File: src/rtl/branch_predictor_bht_if.sv
// Fetch/execute bundle between the pipeline and the branch history table.
interface branch_predictor_bht_if #(
  parameter int HIST_BITS = 6
);
  logic [31:0]          pc_f;
  logic [31:0]          instr_f;
  logic                 predict_taken_f;
  logic [31:0]          target_f;
  logic [HIST_BITS-1:0] hist_f;
  logic                 upd_valid_e;
  logic [31:0]          upd_pc_e;
  logic [HIST_BITS-1:0] upd_hist_e;
  logic                 upd_taken_e;
  logic                 redirect_e;
  logic [31:0]          act_target_e;
  logic [31:0]          branch_cnt;
  logic [31:0]          mispred_cnt;

  // Pipeline side: drives fetch/resolve information, consumes predictions.
  modport master (
    output pc_f, instr_f, upd_valid_e, upd_pc_e, upd_hist_e, upd_taken_e,
           redirect_e, act_target_e,
    input  predict_taken_f, target_f, hist_f, branch_cnt, mispred_cnt
  );

  // Predictor side.
  modport slave (
    input  pc_f, instr_f, upd_valid_e, upd_pc_e, upd_hist_e, upd_taken_e,
           redirect_e, act_target_e,
    output predict_taken_f, target_f, hist_f, branch_cnt, mispred_cnt
  );
endinterface

File: src/rtl/branch_predictor_bht.sv
// Branch history table of 2-bit saturating counters with optional gshare
// indexing, static JAL-taken prediction and saturating statistics counters.
// Prediction is purely combinational; history and table update only when a
// conditional branch resolves in execute.
module branch_predictor_bht #(
  parameter int         INDEX_BITS = 6,
  parameter int         HIST_BITS  = 6,
  parameter int         GSHARE     = 1,
  parameter logic [1:0] INIT_STATE = 2'b01
) (
  input logic                   clk,
  input logic                   reset,
  branch_predictor_bht_if.slave bus
);
  localparam int ENTRIES = 1 << INDEX_BITS;

  logic [1:0]            bht_q [ENTRIES];
  logic [HIST_BITS-1:0]  ghr_q;
  logic [31:0]           branch_q;
  logic [31:0]           mispred_q;

  logic                  is_b;
  logic                  is_j;
  logic [31:0]           imm;
  logic [INDEX_BITS-1:0] idx_f;
  logic [INDEX_BITS-1:0] idx_e;
  logic [1:0]            ctr_e;

  // Instruction decode: branch/jump class and sign-extended offset.
  always_comb begin
    is_b = 1'b0;
    is_j = 1'b0;
    imm  = '0;
    case (bus.instr_f[6:0])
      7'b1100011: begin
        is_b = 1'b1;
        imm  = {{20{bus.instr_f[31]}}, bus.instr_f[7], bus.instr_f[30:25],
                bus.instr_f[11:8], 1'b0};
      end
      7'b1101111: begin
        is_j = 1'b1;
        imm  = {{12{bus.instr_f[31]}}, bus.instr_f[19:12], bus.instr_f[20],
                bus.instr_f[30:21], 1'b0};
      end
      default: ;
    endcase
  end

  // Table indices; history is zero-extended to the index width before hashing.
  always_comb begin
    idx_f = bus.pc_f[INDEX_BITS+1:2];
    idx_e = bus.upd_pc_e[INDEX_BITS+1:2];
    if (GSHARE != 0) begin
      idx_f = idx_f ^ INDEX_BITS'(ghr_q);
      idx_e = idx_e ^ INDEX_BITS'(bus.upd_hist_e);
    end
    ctr_e = bht_q[idx_e];
  end

  // Prediction outputs; an execute redirect overrides everything.
  always_comb begin
    bus.predict_taken_f = bus.redirect_e | is_j | (is_b & bht_q[idx_f][1]);
    bus.target_f        = bus.redirect_e ? bus.act_target_e : bus.pc_f + imm;
    bus.hist_f          = ghr_q;
    bus.branch_cnt      = branch_q;
    bus.mispred_cnt     = mispred_q;
  end

  // Counter table: saturating train on each resolved conditional branch.
  always_ff @(posedge clk or posedge reset) begin
    if (reset) begin
      for (int i = 0; i < ENTRIES; i++) bht_q[i] <= INIT_STATE;
    end else if (bus.upd_valid_e) begin
      if (bus.upd_taken_e) begin
        if (ctr_e != 2'b11) bht_q[idx_e] <= ctr_e + 2'b01;
      end else begin
        if (ctr_e != 2'b00) bht_q[idx_e] <= ctr_e - 2'b01;
      end
    end
  end

  // Global history shifts in the resolved outcome; the truncating cast also
  // covers a single-bit history.
  always_ff @(posedge clk or posedge reset) begin
    if (reset)                ghr_q <= '0;
    else if (bus.upd_valid_e) ghr_q <= HIST_BITS'({ghr_q, bus.upd_taken_e});
  end

  // Statistics counters stick at all-ones instead of wrapping.
  always_ff @(posedge clk or posedge reset) begin
    if (reset) begin
      branch_q  <= '0;
      mispred_q <= '0;
    end else begin
      if (bus.upd_valid_e && branch_q != 32'hFFFF_FFFF) branch_q  <= branch_q + 32'd1;
      if (bus.redirect_e  && mispred_q != 32'hFFFF_FFFF) mispred_q <= mispred_q + 32'd1;
    end
  end

  logic unused_ok;
  assign unused_ok = ^{bus.upd_pc_e[31:INDEX_BITS+2], bus.upd_pc_e[1:0], bus.upd_hist_e};
endmodule

File: src/flat_wrapper.sv
// flat-port wrapper written by rule: the top's interface ports become plain ports
module branch_predictor_bht_flat 
#(
  parameter int         INDEX_BITS = 6,
  parameter int         HIST_BITS  = 6,
  parameter int         GSHARE     = 1,
  parameter logic [1:0] INIT_STATE = 2'b01
)
  (clk, reset, bus_pc_f, bus_instr_f, bus_upd_valid_e, bus_upd_pc_e, bus_upd_hist_e, bus_upd_taken_e, bus_redirect_e, bus_act_target_e, bus_predict_taken_f, bus_target_f, bus_hist_f, bus_branch_cnt, bus_mispred_cnt);
  branch_predictor_bht_if #(.HIST_BITS(HIST_BITS)) bus_i ();
  input logic clk;
  input logic reset;
  input wire logic [$bits(bus_i.pc_f)-1:0] bus_pc_f;
  input wire logic [$bits(bus_i.instr_f)-1:0] bus_instr_f;
  input wire logic [$bits(bus_i.upd_valid_e)-1:0] bus_upd_valid_e;
  input wire logic [$bits(bus_i.upd_pc_e)-1:0] bus_upd_pc_e;
  input wire logic [$bits(bus_i.upd_hist_e)-1:0] bus_upd_hist_e;
  input wire logic [$bits(bus_i.upd_taken_e)-1:0] bus_upd_taken_e;
  input wire logic [$bits(bus_i.redirect_e)-1:0] bus_redirect_e;
  input wire logic [$bits(bus_i.act_target_e)-1:0] bus_act_target_e;
  output wire logic [$bits(bus_i.predict_taken_f)-1:0] bus_predict_taken_f;
  output wire logic [$bits(bus_i.target_f)-1:0] bus_target_f;
  output wire logic [$bits(bus_i.hist_f)-1:0] bus_hist_f;
  output wire logic [$bits(bus_i.branch_cnt)-1:0] bus_branch_cnt;
  output wire logic [$bits(bus_i.mispred_cnt)-1:0] bus_mispred_cnt;
  assign bus_i.pc_f = bus_pc_f;
  assign bus_i.instr_f = bus_instr_f;
  assign bus_i.upd_valid_e = bus_upd_valid_e;
  assign bus_i.upd_pc_e = bus_upd_pc_e;
  assign bus_i.upd_hist_e = bus_upd_hist_e;
  assign bus_i.upd_taken_e = bus_upd_taken_e;
  assign bus_i.redirect_e = bus_redirect_e;
  assign bus_i.act_target_e = bus_act_target_e;
  assign bus_predict_taken_f = bus_i.predict_taken_f;
  assign bus_target_f = bus_i.target_f;
  assign bus_hist_f = bus_i.hist_f;
  assign bus_branch_cnt = bus_i.branch_cnt;
  assign bus_mispred_cnt = bus_i.mispred_cnt;
  branch_predictor_bht #(.INDEX_BITS(INDEX_BITS), .HIST_BITS(HIST_BITS), .GSHARE(GSHARE), .INIT_STATE(INIT_STATE)) u_core (.clk(clk), .reset(reset), .bus(bus_i));
endmodule
File: config.mk
export PLATFORM = asap7
export DESIGN_NAME = branch_predictor_bht_flat
export DESIGN_NICKNAME = d
export VERILOG_FILES = /design/src/rtl/branch_predictor_bht_if.sv /design/src/rtl/branch_predictor_bht.sv /design/src/flat_wrapper.sv
export SDC_FILE = /design/constraint.sdc
export NUM_CORES = 1
export LEC_CHECK = 0
export BUFFER_PORTS_ARGS = -buffer_cell BUFx2_ASAP7_75t_R
export CORE_MARGIN = 0.75
export CORE_UTILIZATION = 53
export CORNER = TC
export CTS_CLUSTER_SIZE = 12
export DETAILED_ROUTE_END_ITERATION = 8
export PLACE_DENSITY = 0.79
export SLEW_MARGIN = 10
export SYNTH_ARGS = -nofsm -noshare
export SYNTH_HDL_FRONTEND = slang
export SYNTH_SLANG_ARGS = --single-unit
File: constraint.sdc
# times in ps, capacitances in fF
create_clock -name clk -period 840 [get_ports clk]
set_input_delay 42 -clock clk [delete_from_list [all_inputs] [get_ports clk]]
set_output_delay 42 -clock clk [all_outputs]
set_load 10 [all_outputs]
# After elaboration in Yosys (flattened, before gate mapping)
# Cells that the tools add are included.
[totals] ff_bits=198
[op_classes] add_sub_neg=5 magnitude_cmp=3 n_eq_ne=6 muxes=17 bitwise=7 n_reduce_logical=6
[op_table] op="$mux 128" n=3
[op_table] op="$bwmux 128" n=2
[op_table] op="$add 32x1->32 const B" n=2
[op_table] op="$ne 32x32->1 const B" n=2
[op_table] op="$pmux 32 s2" n=1
[op_table] op="$add 32x32->32" n=1
[op_table] op="$mux 32" n=1
[op_table] op="$bmux 2 s6" n=2
[op_table] op="$eq 7x7->1 const B" n=2
[op_table] op="$ge 7x7->1 const B" n=2
[op_table] op="$not 6->7" n=2
[op_table] op="$demux 2 s6" n=1
[op_table] op="$xor 6x6->6" n=2
[op_table] op="$mux 2" n=5
[op_table] op="$lt 7x1->1 const B" n=1
[op_table] op="$reduce_bool 2->1" n=2
[op_table] op="$logic_and 1x1->1" n=3
[op_table] op="$reduce_and 3->1" n=1
[op_table] op="$add 2x1->2 const B" n=1
[op_table] op="$mux 1" n=2
[op_table] op="$ne 2x1->1 const B" n=1
[op_table] op="$ne 2x2->1 const B" n=1
[op_table] op="$or 1x1->1" n=2
[op_table] op="$sub 2x1->2 const B" n=1
[op_table] op="$and 1x1->1" n=1

# Longest topological paths before layout
# Gate-level depths: netlist (run 1).
[logic_depth] word_depth=9 ltp_mapped=18

# Least setup slack after synthesis (run 1)
# No wires, ideal clock.
[synth_path] path_type="input-to-output" startpoint="input bus_instr_f[2]" endpoint="output bus_target_f[29]" t_arrival_ps=481.1 t_required_ps=798.0 setup_slack_ps=316.9 stages=15 path_buffers=1 path_cell_list="NOR2x1 > BUFx2 > AOI21x1 > NOR2x1 > FAx1 > INVx1 > AND5x1 > AO22x1 > OA22x2 > AO21x1 > AOI221x1 > OA21x2 > OA21x2 > OR4x1 > OA211x2"
[synth_between] elab_chain_len=4
[synth_lines] element="start: declaration" line_no="flat_wrapper.sv:14" source="input wire logic [$bits(bus_i.instr_f)-1:0] bus_instr_f;"
[synth_lines] element="$eq 7x7->1" line_no="branch_predictor_bht.sv:34" source="case (bus.instr_f[6:0])"
[synth_lines] element="$pmux 32 s2 (*)" line_no="branch_predictor_bht.sv:34"
[synth_lines] element="$add 32x32->32 (*)" line_no="branch_predictor_bht.sv:63" source="bus.target_f = bus.redirect_e ? bus.act_target_e : bus.pc_f + imm;"
[synth_lines] element="$mux 32 (*)" line_no="branch_predictor_bht.sv:63"
[synth_lines] element="end: declaration" line_no="flat_wrapper.sv:22" source="output wire logic [$bits(bus_i.target_f)-1:0] bus_target_f;"
# Mark *: on every way between the ends. The rest lies on a longest branch, timed or not.

# Final worst setup path (run 1)
[layout_path] startpoint="register u_core.ghr_q[1] (netlist: u_core.bus.hist_f[1])" endpoint="output bus_predict_taken_f"
[layout_between] elab_chain_len=7
[layout_lines] element="start: declaration" line_no="branch_predictor_bht.sv:18" source="logic [HIST_BITS-1:0] ghr_q;"
[layout_lines] element="start signal: assignment" line_no="branch_predictor_bht.sv:86" source="else if (bus.upd_valid_e) ghr_q <= HIST_BITS'({ghr_q, bus.upd_taken_e});"
[layout_lines] element="$xor 6x6->6" line_no="branch_predictor_bht.sv:54" source="idx_f = idx_f ^ INDEX_BITS'(ghr_q);"
[layout_lines] element="$not 6->7 (implied by the code)" line_no="branch_predictor_bht.sv:62" source="bus.predict_taken_f = bus.redirect_e | is_j | (is_b & bht_q[idx_f][1]);"
[layout_lines] element="$bmux 2 s6" line_no="branch_predictor_bht.sv:62"
[layout_lines] element="$mux 2 (implied by the code) (2 in series)" line_no="branch_predictor_bht.sv:62"
[layout_lines] element="$and 1x1->1" line_no="branch_predictor_bht.sv:62"
[layout_lines] element="$or 1x1->1" line_no="branch_predictor_bht.sv:62"
[layout_lines] element="end: declaration" line_no="flat_wrapper.sv:21" source="output wire logic [$bits(bus_i.predict_taken_f)-1:0] bus_predict_taken_f;"
# Every way passes these cells. The select of a mux whose other input is x is not followed.

==> results.md, run 1 <==
- The number of setup buffers added after CTS is 0.
- The slack of the critical path is ~210 ps.
- Entering global routing, the biggest net connects 91 pins.
- CTS saw 198 sinks.
- Across the routed clock network, the largest skew measured is 7.17 ps.
- The synthesized netlist occupies a cell area of 220 um^2.
- The synthesis warning total is 1.
- Net switching is 41.2% of the power.
- The violation count after the first detailed-route iteration is 543.
- The worst slew margin relative to its limit is 24.2%.
- After layout, the minimum clock period comes to 630 ps.
- The clock network fraction of design power is approximately a fifth.
- The number of pins exceeding their max-slew limit in the final report is 0.
- In the routed design, unresolved DRC markers number 0.
- The post-route M2 wirelength is 1710 um.
- CTS placed an instance of BUFx4_ASAP7_75t_R at the clock tree root.
- In this run the remaining antenna-violating nets after routing total 0.
- For the worst setup path, the data arrival time is 588 ps.
- The number of buffers between clock root and the deepest sink is 2.
- The final clock period utilization by the worst path is 75.0%.
- The M4 track demand over resource is under 10%.
- The type of the worst setup path is reg2out.
- The pre-CTS setup slack is 163 ps.
- Using the TritonRoute via totals, the vias-per-cell ratio works out to between 8 and 9.
- The register share of total power is a little over two fifths.
- In this run the most used layer during global routing was M2.
- The effective utilization at floorplan is 53.4%.
- In this run the worst path has a maximum fanout of 40.
- The region available for standard cell placement spans 411 um^2.
- The final hold slack is 4.05 ps.
- The final RePlAce weighted congestion is 0.599.
- The worst hold path belongs to the class in2async.
- The half-perimeter wire length of the detailed placement result is 3770 um.
- Setup repair after global routing left no endpoint under its margin.
- The area growth from synthesis to layout is 12.4%.
- After clock tree synthesis, the repair step resized 0 gates.
- The count of cells in the finished layout, fillers not included, comes to 2140.
- The average wire per standard cell is 2.41 um.
- The design internal power is 661 uW.
- Synthesis inferred 198 register bits.
- STA classifies the critical path startpoint as a flop.
- In this run, CTS created clock tree buffers numbering 17.
- The die is 21.9 um wide.
- The worst setup path is captured at an output port.
- For this run, the detailed router's first-pass iteration total came to 4.
- The beginning of the critical path is u_core.bus.hist_f[1]$_DFFE_PP0P_.
- The H-tree depth reported by CTS is 4.
- The maximum achievable frequency is 1590 MHz.
- The wire length on M4 is 663 um.
- The proportion of synthesized chip area in sequential cells is between 30% and 40%.
- The tool flagged a number of max-cap violations equal to 0.
- The setup TNS is 0 ps.
- The M3 demand-to-capacity share in global routing is 27.4%.
- The number of input and output port buffers inserted is approximately 220.
- The global-route wire length before repair is 7930 um.
- The launch instance of the worst register-to-register path is u_core.bht_q[113]$_DFFE_PP0P_.
- The synthesized area per cell is 0.135 um^2.
- The floorplan has 75 rows.
- The hold violation total from the final report came to 0.
- The number of inserted diodes is 0.
- In the final design database the tool counted roughly 2100 nets.
- Setup violations remaining at the end of the flow were counted as 0.
- After clock tree synthesis, the clock-pin slew on the worst setup and hold paths is 19 ps.
- The required time reported for the critical path endpoint is 798 ps.
- Synthesis produced approximately 1600 cells.
- The actual transition at the worst max-transition pin is around 240 ps.
- The total wirelength of the detailed-routed design is 5160 um.
- Summing over every cut layer, the via total after detailed routing is between 15000 and 20000.
- The total power per unit cell area is approximately 4600 mW/mm^2.
- The number of global-route vias before repair is 15400.
- The number of cells in the design after placement is roughly 2100.
- The source-to-sink clock delay at the later pin of the worst-skew pair is around 89 ps.
- At the end of the flow the core is filled with cells to 60.0%.
- The fraction of power consumed by combinational cells is 38.9%.
- In this run the vertical extent of the chip is ~22 um.
- Global routing used 12.8% of the available tracks.
- The run finished with clean final reports.
- The leakage power figure is 0.187 uW.
- 242 I/O pins were placed.
- The count of cell types in the netlist is 44.
- Of the cells placed in the final design, the portion with a size suffix greater than 1 is 33.1%.
- The CTS tree is built.
- The maximum ir drop on the vdd rail is 2.57 mV.
- The die covers 478 um^2.
- The M2 global-route usage is 29.7%.
- For this run the aggregate overflow at the end of global routing stands at 0.
- In the detailed route, the total length drawn on M3 is between 2000 and 3000 um.
- The number of filler cells placed in the layout is 2159.
- The net switching component of the power is 463 uW.
==> synthesized netlist by cell type <==
library cell | count | area share (%)
OA22x2_ASAP7_75t_R | 22 | 1.5
NAND2x2_ASAP7_75t_R | 20 | 1.3
AO32x1_ASAP7_75t_R | 17 | 0.90
AO21x1_ASAP7_75t_R | 117 | 4.7
OR3x1_ASAP7_75t_R | 61 | 2.4
AOI22x1_ASAP7_75t_R | 8 | 0.53
AO211x2_ASAP7_75t_R | 2 | 0.21
OA21x2_ASAP7_75t_R | 40 | 1.9
OR5x1_ASAP7_75t_R | 20 | 1.1
NAND3x1_ASAP7_75t_R | 7 | 0.51
AND3x1_ASAP7_75t_R | 149 | 5.9
OA222x2_ASAP7_75t_R | 4 | 0.32
XOR2x1_ASAP7_75t_R | 1 | 0.080
AO31x2_ASAP7_75t_R | 4 | 0.43
AND5x1_ASAP7_75t_R | 10 | 0.53
BUFx2_ASAP7_75t_R | 67 | 2.2
FAx1_ASAP7_75t_R | 2 | 0.19
OR2x2_ASAP7_75t_R | 43 | 1.7
AO21x2_ASAP7_75t_R | 5 | 0.23
AND2x2_ASAP7_75t_R | 67 | 2.7
DFFASRHQNx1_ASAP7_75t_R | 198 | 34
OAI21x1_ASAP7_75t_R | 28 | 1.5
XOR2x2_ASAP7_75t_R | 22 | 1.6
BUFx3_ASAP7_75t_R | 7 | 0.28
NOR3x1_ASAP7_75t_R | 4 | 0.29
XNOR2x2_ASAP7_75t_R | 90 | 6.6
OR3x2_ASAP7_75t_R | 4 | 0.19
NOR2x1_ASAP7_75t_R | 67 | 2.7
AO221x1_ASAP7_75t_R | 3 | 0.20
AOI21x1_ASAP7_75t_R | 110 | 5.8
NAND2x1_ASAP7_75t_R | 98 | 3.9
TIEHIx1_ASAP7_75t_R | 1 | 0.020
OA31x2_ASAP7_75t_R | 2 | 0.20
AND4x1_ASAP7_75t_R | 20 | 0.93
BUFx12f_ASAP7_75t_R | 3 | 0.36
MAJx2_ASAP7_75t_R | 12 | 0.72
XNOR2x1_ASAP7_75t_R | 1 | 0.080
AOI221x1_ASAP7_75t_R | 1 | 0.093
OR4x1_ASAP7_75t_R | 26 | 1.2
AO22x1_ASAP7_75t_R | 14 | 0.84
OAI22x1_ASAP7_75t_R | 29 | 1.9
INVx1_ASAP7_75t_R | 143 | 2.8
BUFx6f_ASAP7_75t_R | 17 | 1.1
OA211x2_ASAP7_75t_R | 59 | 3.1
==> worst max-delay path, stage by stage, from the launching register on <==
cell,delay (ps)
DFFASRHQNx1_ASAP7_75t_R,75
XNOR2x2_ASAP7_75t_R,94
OA211x2_ASAP7_75t_R,83
OR3x1_ASAP7_75t_R,33
OA211x2_ASAP7_75t_R,37
OR3x1_ASAP7_75t_R,35
AND3x1_ASAP7_75t_R,21
AO31x2_ASAP7_75t_R,20
AO21x1_ASAP7_75t_R,20
AO21x1_ASAP7_75t_R,21
BUFx2_ASAP7_75t_R,37
==> per-layer routing <==
layer / share of wire [%] / vias up
M6: 0.039 / 0
M5: 2.0 / 2
M4: 13 / 135
M1: - / 6226
M2: 33 / 9531
M7: 0 / -
M3: 52 / 1306
==> final timing paths <==
path	endpoint	slack, ps	depth (start not counted)
min reg2reg	u_core.bht_q[94]$_DFFE_PP1P_	57	1
max	bus_predict_taken_f	210	10
min	u_core.bht_q[15]$_DFFE_PP0P_	4	4
min in group clk	u_core.bus.hist_f[0]$_DFFE_PP0P_	11	4
max reg2reg	u_core.bht_q[105]$_DFFE_PP0P_	320	8
max in group asynchronous	u_core.bht_q[120]$_DFFE_PP1P_	582	6
==> final cells by class <==
| cell class | instances | area (um^2) | share of cell area, % |
|---|---|---|---|
| Sequential cell | 198 | 75.1 | 30.4 |
| Inverter | 143 | 6.33 | 2.57 |
| Timing Repair Buffer | 230 | 17.4 | 7.04 |
| Clock inverter | 10 | 1.25 | 0.508 |
| Multi-Input combinational cell | 1189 | 129 | 52.5 |
| Clock buffer | 22 | 4.20 | 1.70 |
| Tap cell | 150 | 4.37 | 1.77 |
| Tie cell | 198 | 8.66 | 3.51 |
==> cells in the final DEF (no fill, tap or decap), types with 3 or more instances in the layout <==
| master | count |
|---|---|
| AND2x2_ASAP7_75t_R | 67 |
| AND3x1_ASAP7_75t_R | 149 |
| AND4x1_ASAP7_75t_R | 20 |
| AND5x1_ASAP7_75t_R | 10 |
| AO21x1_ASAP7_75t_R | 117 |
| AO21x2_ASAP7_75t_R | 5 |
| AO221x1_ASAP7_75t_R | 3 |
| AO22x1_ASAP7_75t_R | 14 |
| AO31x2_ASAP7_75t_R | 4 |
| AO32x1_ASAP7_75t_R | 17 |
| AOI21x1_ASAP7_75t_R | 110 |
| AOI22x1_ASAP7_75t_R | 8 |
| BUFx10_ASAP7_75t_R | 18 |
| BUFx2_ASAP7_75t_R | 218 |
| BUFx3_ASAP7_75t_R | 11 |
| DFFASRHQNx1_ASAP7_75t_R | 198 |
| INVx1_ASAP7_75t_R | 142 |
| INVx4_ASAP7_75t_R | 3 |
| INVx5_ASAP7_75t_R | 3 |
| MAJx2_ASAP7_75t_R | 12 |
| NAND2x1_ASAP7_75t_R | 98 |
| NAND2x2_ASAP7_75t_R | 20 |
| NAND3x1_ASAP7_75t_R | 7 |
| NOR2x1_ASAP7_75t_R | 67 |
| NOR3x1_ASAP7_75t_R | 4 |
| OA211x2_ASAP7_75t_R | 59 |
| OA21x2_ASAP7_75t_R | 40 |
| OA222x2_ASAP7_75t_R | 4 |
| OA22x2_ASAP7_75t_R | 22 |
| OAI21x1_ASAP7_75t_R | 28 |
| OAI22x1_ASAP7_75t_R | 29 |
| OR2x2_ASAP7_75t_R | 43 |
| OR3x1_ASAP7_75t_R | 61 |
| OR3x2_ASAP7_75t_R | 4 |
| OR4x1_ASAP7_75t_R | 26 |
| OR5x1_ASAP7_75t_R | 20 |
| TIEHIx1_ASAP7_75t_R | 198 |
| XNOR2x2_ASAP7_75t_R | 90 |
| XOR2x2_ASAP7_75t_R | 22 |
==> registers in the layout, indices dropped and copies added, names as in the netlist <==
register and flops:
u_core.bus.mispred_cnt 32, u_core.bus.branch_cnt 32, u_core.bus.hist_f 6, u_core.bht_q 128
==> timing repair <==
action | in CTS | in global routing
hold buffers | 1 | 1
endpoints found under the hold margin | 47 | 33
setup endpoints to repair | 0 | 0
==> logic make-up after synthesis <==
group,share of synthesized area (%)
buf+inv,6.84
flops,34.2
xor+xnor,8.34
other cells,0.0199
simple gates,25.4
fa+ha+maj,0.903
compound gates,24.3
==> stage by stage <==
stage	power [uW]	instance area (um^2)
final	1120	247
after global routing	1150	247
after CTS	1120	246
after detailed placement	909	241
after global placement	901	241
after floorplan	840	228
==> power groups by stage <==
stage | Combinational [uW] | Clock [uW] | Sequential, uW
2_1_floorplan | 376 | 0 | 464
3_3_place_gp | 428 | 0 | 473
3_5_place_dp | 434 | 0 | 475
4_1_cts | 434 | 219 | 468
5_1_grt | 453 | 227 | 474
6_report | 438 | 219 | 469
(Power assumes the default switching activity.)
==> run 2, diff against run 1 <==
clock period = 510 ps   (was 840 ps; I/O delays follow)
==> results.md, run 2 (synthesized netlist as in run 1, its figures left out) <==
- The flow ran to the end, but the final reports show violations.
- The final reports fail on setup timing.
- The global-route wire length before repair is 8210 um (+3.5%).
- The overall track demand over capacity in global routing is 13.2% (+0.43 points).
- The number of pins exceeding their max-slew limit in the final report is 0 (unchanged).
- The source-to-sink clock delay at the later pin of the worst-skew pair is 94 ps (+5 ps).
- The library cell used most frequently in the layout, excluding fill and tap cells, is BUFx2_ASAP7_75t_R.
- The final RePlAce weighted congestion was 0.620 (+3.5%).
- The startpoint kind of the worst setup timing path is a flop.
- The chip height is 21.9 um (unchanged).
- The total clock sinks is 198 (unchanged).
- The post-route M2 wirelength is 1730 um (+1.3%).
- The final clock skew is 12.8 ps (+5.59 ps).
- The number of standard-cell rows in the floorplan was 75 (unchanged).
- The number of flip-flops in the largest register is 128 (unchanged).
- The net switching component of the power was 770 uW (+66%).
- The fraction of layout cells with a size suffix above 1 is 35.6% (+2.5 points).
- The number of input and output port buffers inserted came to 215 (unchanged).
- The effective utilization at floorplan was 53.4% (unchanged).
- The cell at the root of the clock tree is BUFx4_ASAP7_75t_R.
- The pin count of the biggest net entering global routing is 72 (-21%).
- The worst hold path was traced through 5 stages.
- Compared with the post-synthesis result, the final layout area differs by 15.6%.
- The floorplan die area is 478 um^2 (unchanged).
- The maximum achievable frequency is 1910 MHz.
- The hold violation total from the final report is 0 (unchanged).
- The number of inserted diodes is 0 (unchanged).
- The maximum ir drop on the vdd rail was 4.03 mV (+57%).
- The final antenna-violating net count was 0 (unchanged).
- The clock-pin slew on the worst setup and hold paths was 20 ps (about the same).
- The detailed-router iteration count before antenna repair is 4 (unchanged).
- The required time reported for the critical path endpoint is 485 ps (-314 ps).
- The post-detailed-placement cell area is 246 um^2 (+2.4%).
- The switching share of power came to 41.2% (about the same).
- In this run the critical register-to-register path is launched from u_core.bus.branch_cnt[1]$_DFFE_PP0P_.
- The clock period minus final worst setup slack is around 520 ps.
- The routed length on M3 is 2740 um (+2.1%).
- The final clock period utilization by the worst path is 103%.
- The number of cells on the worst reg-to-reg path is 10 (+2).
- The largest register by flop count is u_core.bht_q.
- The design internal power came to 1100 uW (+66%).
- The fraction of power consumed by combinational cells is 39.8% (+0.9 points).
- The classification of the worst-slack hold path is in2reg.
- The design area is 254 um^2 (+2.9%).
- Setup repair after global routing could not meet its margin everywhere.
- In the layout the commonest cells are 218 x BUFx2_ASAP7_75t_R, 198 x DFFASRHQNx1_ASAP7_75t_R, 198 x TIEHIx1_ASAP7_75t_R.
- The clock network fraction of design power is 18.9% (-0.5 points).
- The total number of vias came to 17600 (+2.3%).
- The number of I/O pins was 242 (unchanged).
- The type of destination of the critical path is an output port.
- The start point of the worst hold path is bus_redirect_e.
- The die extent in x is 21.9 um (unchanged).
- The final-report setup violation count came to 1 (+1).
- The maximum fanout along the worst path came to 6 (-85%).
- The DRC violations left was 0 (unchanged).
- The number of max-capacitance violations reported is 0 (unchanged).
- The total power per unit cell area came to 7370 mW/mm^2 (+62%).
- The worst slew margin relative to its limit came to 34.5% (+10 points).
- The number of nets at the end of the flow is 2190 (+3.4%).
- The leakage power figure was 0.199 uW (+6.8%).
- The area of the core came to 411 um^2 (unchanged).
- The violation count after the first detailed-route iteration was 437 (-20%).
- The H-tree depth reported by CTS is 4 (unchanged).
- The overall power after layout was 1870 uW (+66%).
- The number of global-route vias before repair is 15800 (+2.6%).
- The type of the worst setup path is reg2out.
- The average vias per placed instance is 7.96 (-1.0%).
- The setup TNS is -14.6 ps (-14.6 ps).
- Tracing the worst setup path back leads to its startpoint at u_core.bus.hist_f[0]$_DFFE_PP0P_.
- The final hold slack is 5.86 ps (+1.81 ps).
- The number of filler cells placed in the layout was 2134 (-1.2%).
- The wire length on M4 is 723 um (+9.0%).
- The register share of total power is 41.3% (-0.4 points).
- The total wirelength of the detailed-routed design came to 5310 um (+2.9%).
- The data arrival time at the worst-slack endpoint is 499 ps (-89 ps).
- The actual transition at the worst max-transition pin was 210 ps (-33.0 ps).
- The average wire per standard cell is 2.40 um (-0.40%).
- The number of buffers created by CTS was 17 (unchanged).
- The half-perimeter wire length of the detailed placement result is 3920 um (+4.1%).
- TritonCTS built the clock tree.
- The total overflow reported by the global router is 0 (unchanged).
- The slack of the critical path is -14.6 ps (-225 ps).
- The pre-CTS setup slack is -0.471 ps (-163 ps).
- The number of buffers between clock root and the deepest sink came to 2 (unchanged).
[run 2: cell types whose count changed in the layout (fill, tap and decap cells not counted), moves of 2 or more]
cell / change
BUFx6f_ASAP7_75t_R: +16
INVx5_ASAP7_75t_R: -3
BUFx3_ASAP7_75t_R: +53
INVx3_ASAP7_75t_R: +2
CKINVDCx5p33_ASAP7_75t_R: +2
INVx2_ASAP7_75t_R: +2
INVx1_ASAP7_75t_R: -2
BUFx10_ASAP7_75t_R: +2
INVx6_ASAP7_75t_R: +3
[run 2: worst max-delay path, cell delays in order, from the launching register on]
cell                     delay [ps]
DFFASRHQNx1_ASAP7_75t_R          66
XOR2x2_ASAP7_75t_R               55
BUFx6f_ASAP7_75t_R               27
NAND2x1_ASAP7_75t_R               8
OA211x2_ASAP7_75t_R              35
OR3x1_ASAP7_75t_R                32
OA211x2_ASAP7_75t_R              36
OR3x1_ASAP7_75t_R                34
AND3x1_ASAP7_75t_R               20
AO31x2_ASAP7_75t_R               21
AO21x1_ASAP7_75t_R               19
AO21x1_ASAP7_75t_R               22
BUFx6f_ASAP7_75t_R               24
[run 2: power by group through the flow]
stage          Clock [uW]  Sequential, uW  Combinational (uW)
5_1_grt               367             780                 770
6_report              353             772                 744
2_1_floorplan           0             764                 619
3_3_place_gp            0             778                 723
4_1_cts               355             771                 737
3_5_place_dp            0             782                 732
[run 2: timing repair]
item,4_1_cts,5_1_grt
pin swaps,4,9
hold buffers,8,0
resized for setup,8,10
endpoints found under the setup margin,2,7
setup buffers,5,7
endpoints found under the hold margin,74,0
[run 2: path summary, 6_finish.rpt]
path / end / slack [ps]
setup / recovery: bus_predict_taken_f / -15
hold / removal: u_core.bus.mispred_cnt[19]$_DFFE_PP0P_ / 6
setup reg to reg: u_core.bus.branch_cnt[21]$_DFFE_PP0P_ / 68
hold reg to reg: u_core.bht_q[94]$_DFFE_PP1P_ / 57
max in group asynchronous: u_core.bht_q[68]$_DFFE_PP1P_ / 315
min in group asynchronous: u_core.bht_q[9]$_DFFE_PP0P_ / 20
[run 2: area by class of cell]
cell class / instances / area [um^2] / share of cell area, %
Clock buffer: 20 / 3.95 / 1.56
Clock inverter: 11 / 1.50 / 0.592
Inverter: 143 / 6.36 / 2.50
Multi-Input combinational cell: 1189 / 129 / 51.0
Sequential cell: 198 / 75.1 / 29.6
Tap cell: 150 / 4.37 / 1.72
Tie cell: 198 / 8.66 / 3.41
Timing Repair Buffer: 302 / 24.5 / 9.65
[run 2: routing by layer]
layer  vias to the layer above  share of wire [%]  GRT usage, %
M1                        6367                  -             -
M2                        9654                 33          30.3
M3                        1421                 51          28.3
M4                         150                 14          3.09
M5                           0                2.2          2.35
M6                           0                  0             0
M7                           -                  0             0
[run 2: stage by stage]
stage          utilization (%)  std cells
3_3_place_gp              59.9       2160
5_1_grt                   61.7       2211
4_1_cts                   61.5       2204
6_report                  61.7       2211
3_5_place_dp              59.9       2160
2_1_floorplan                -       1822
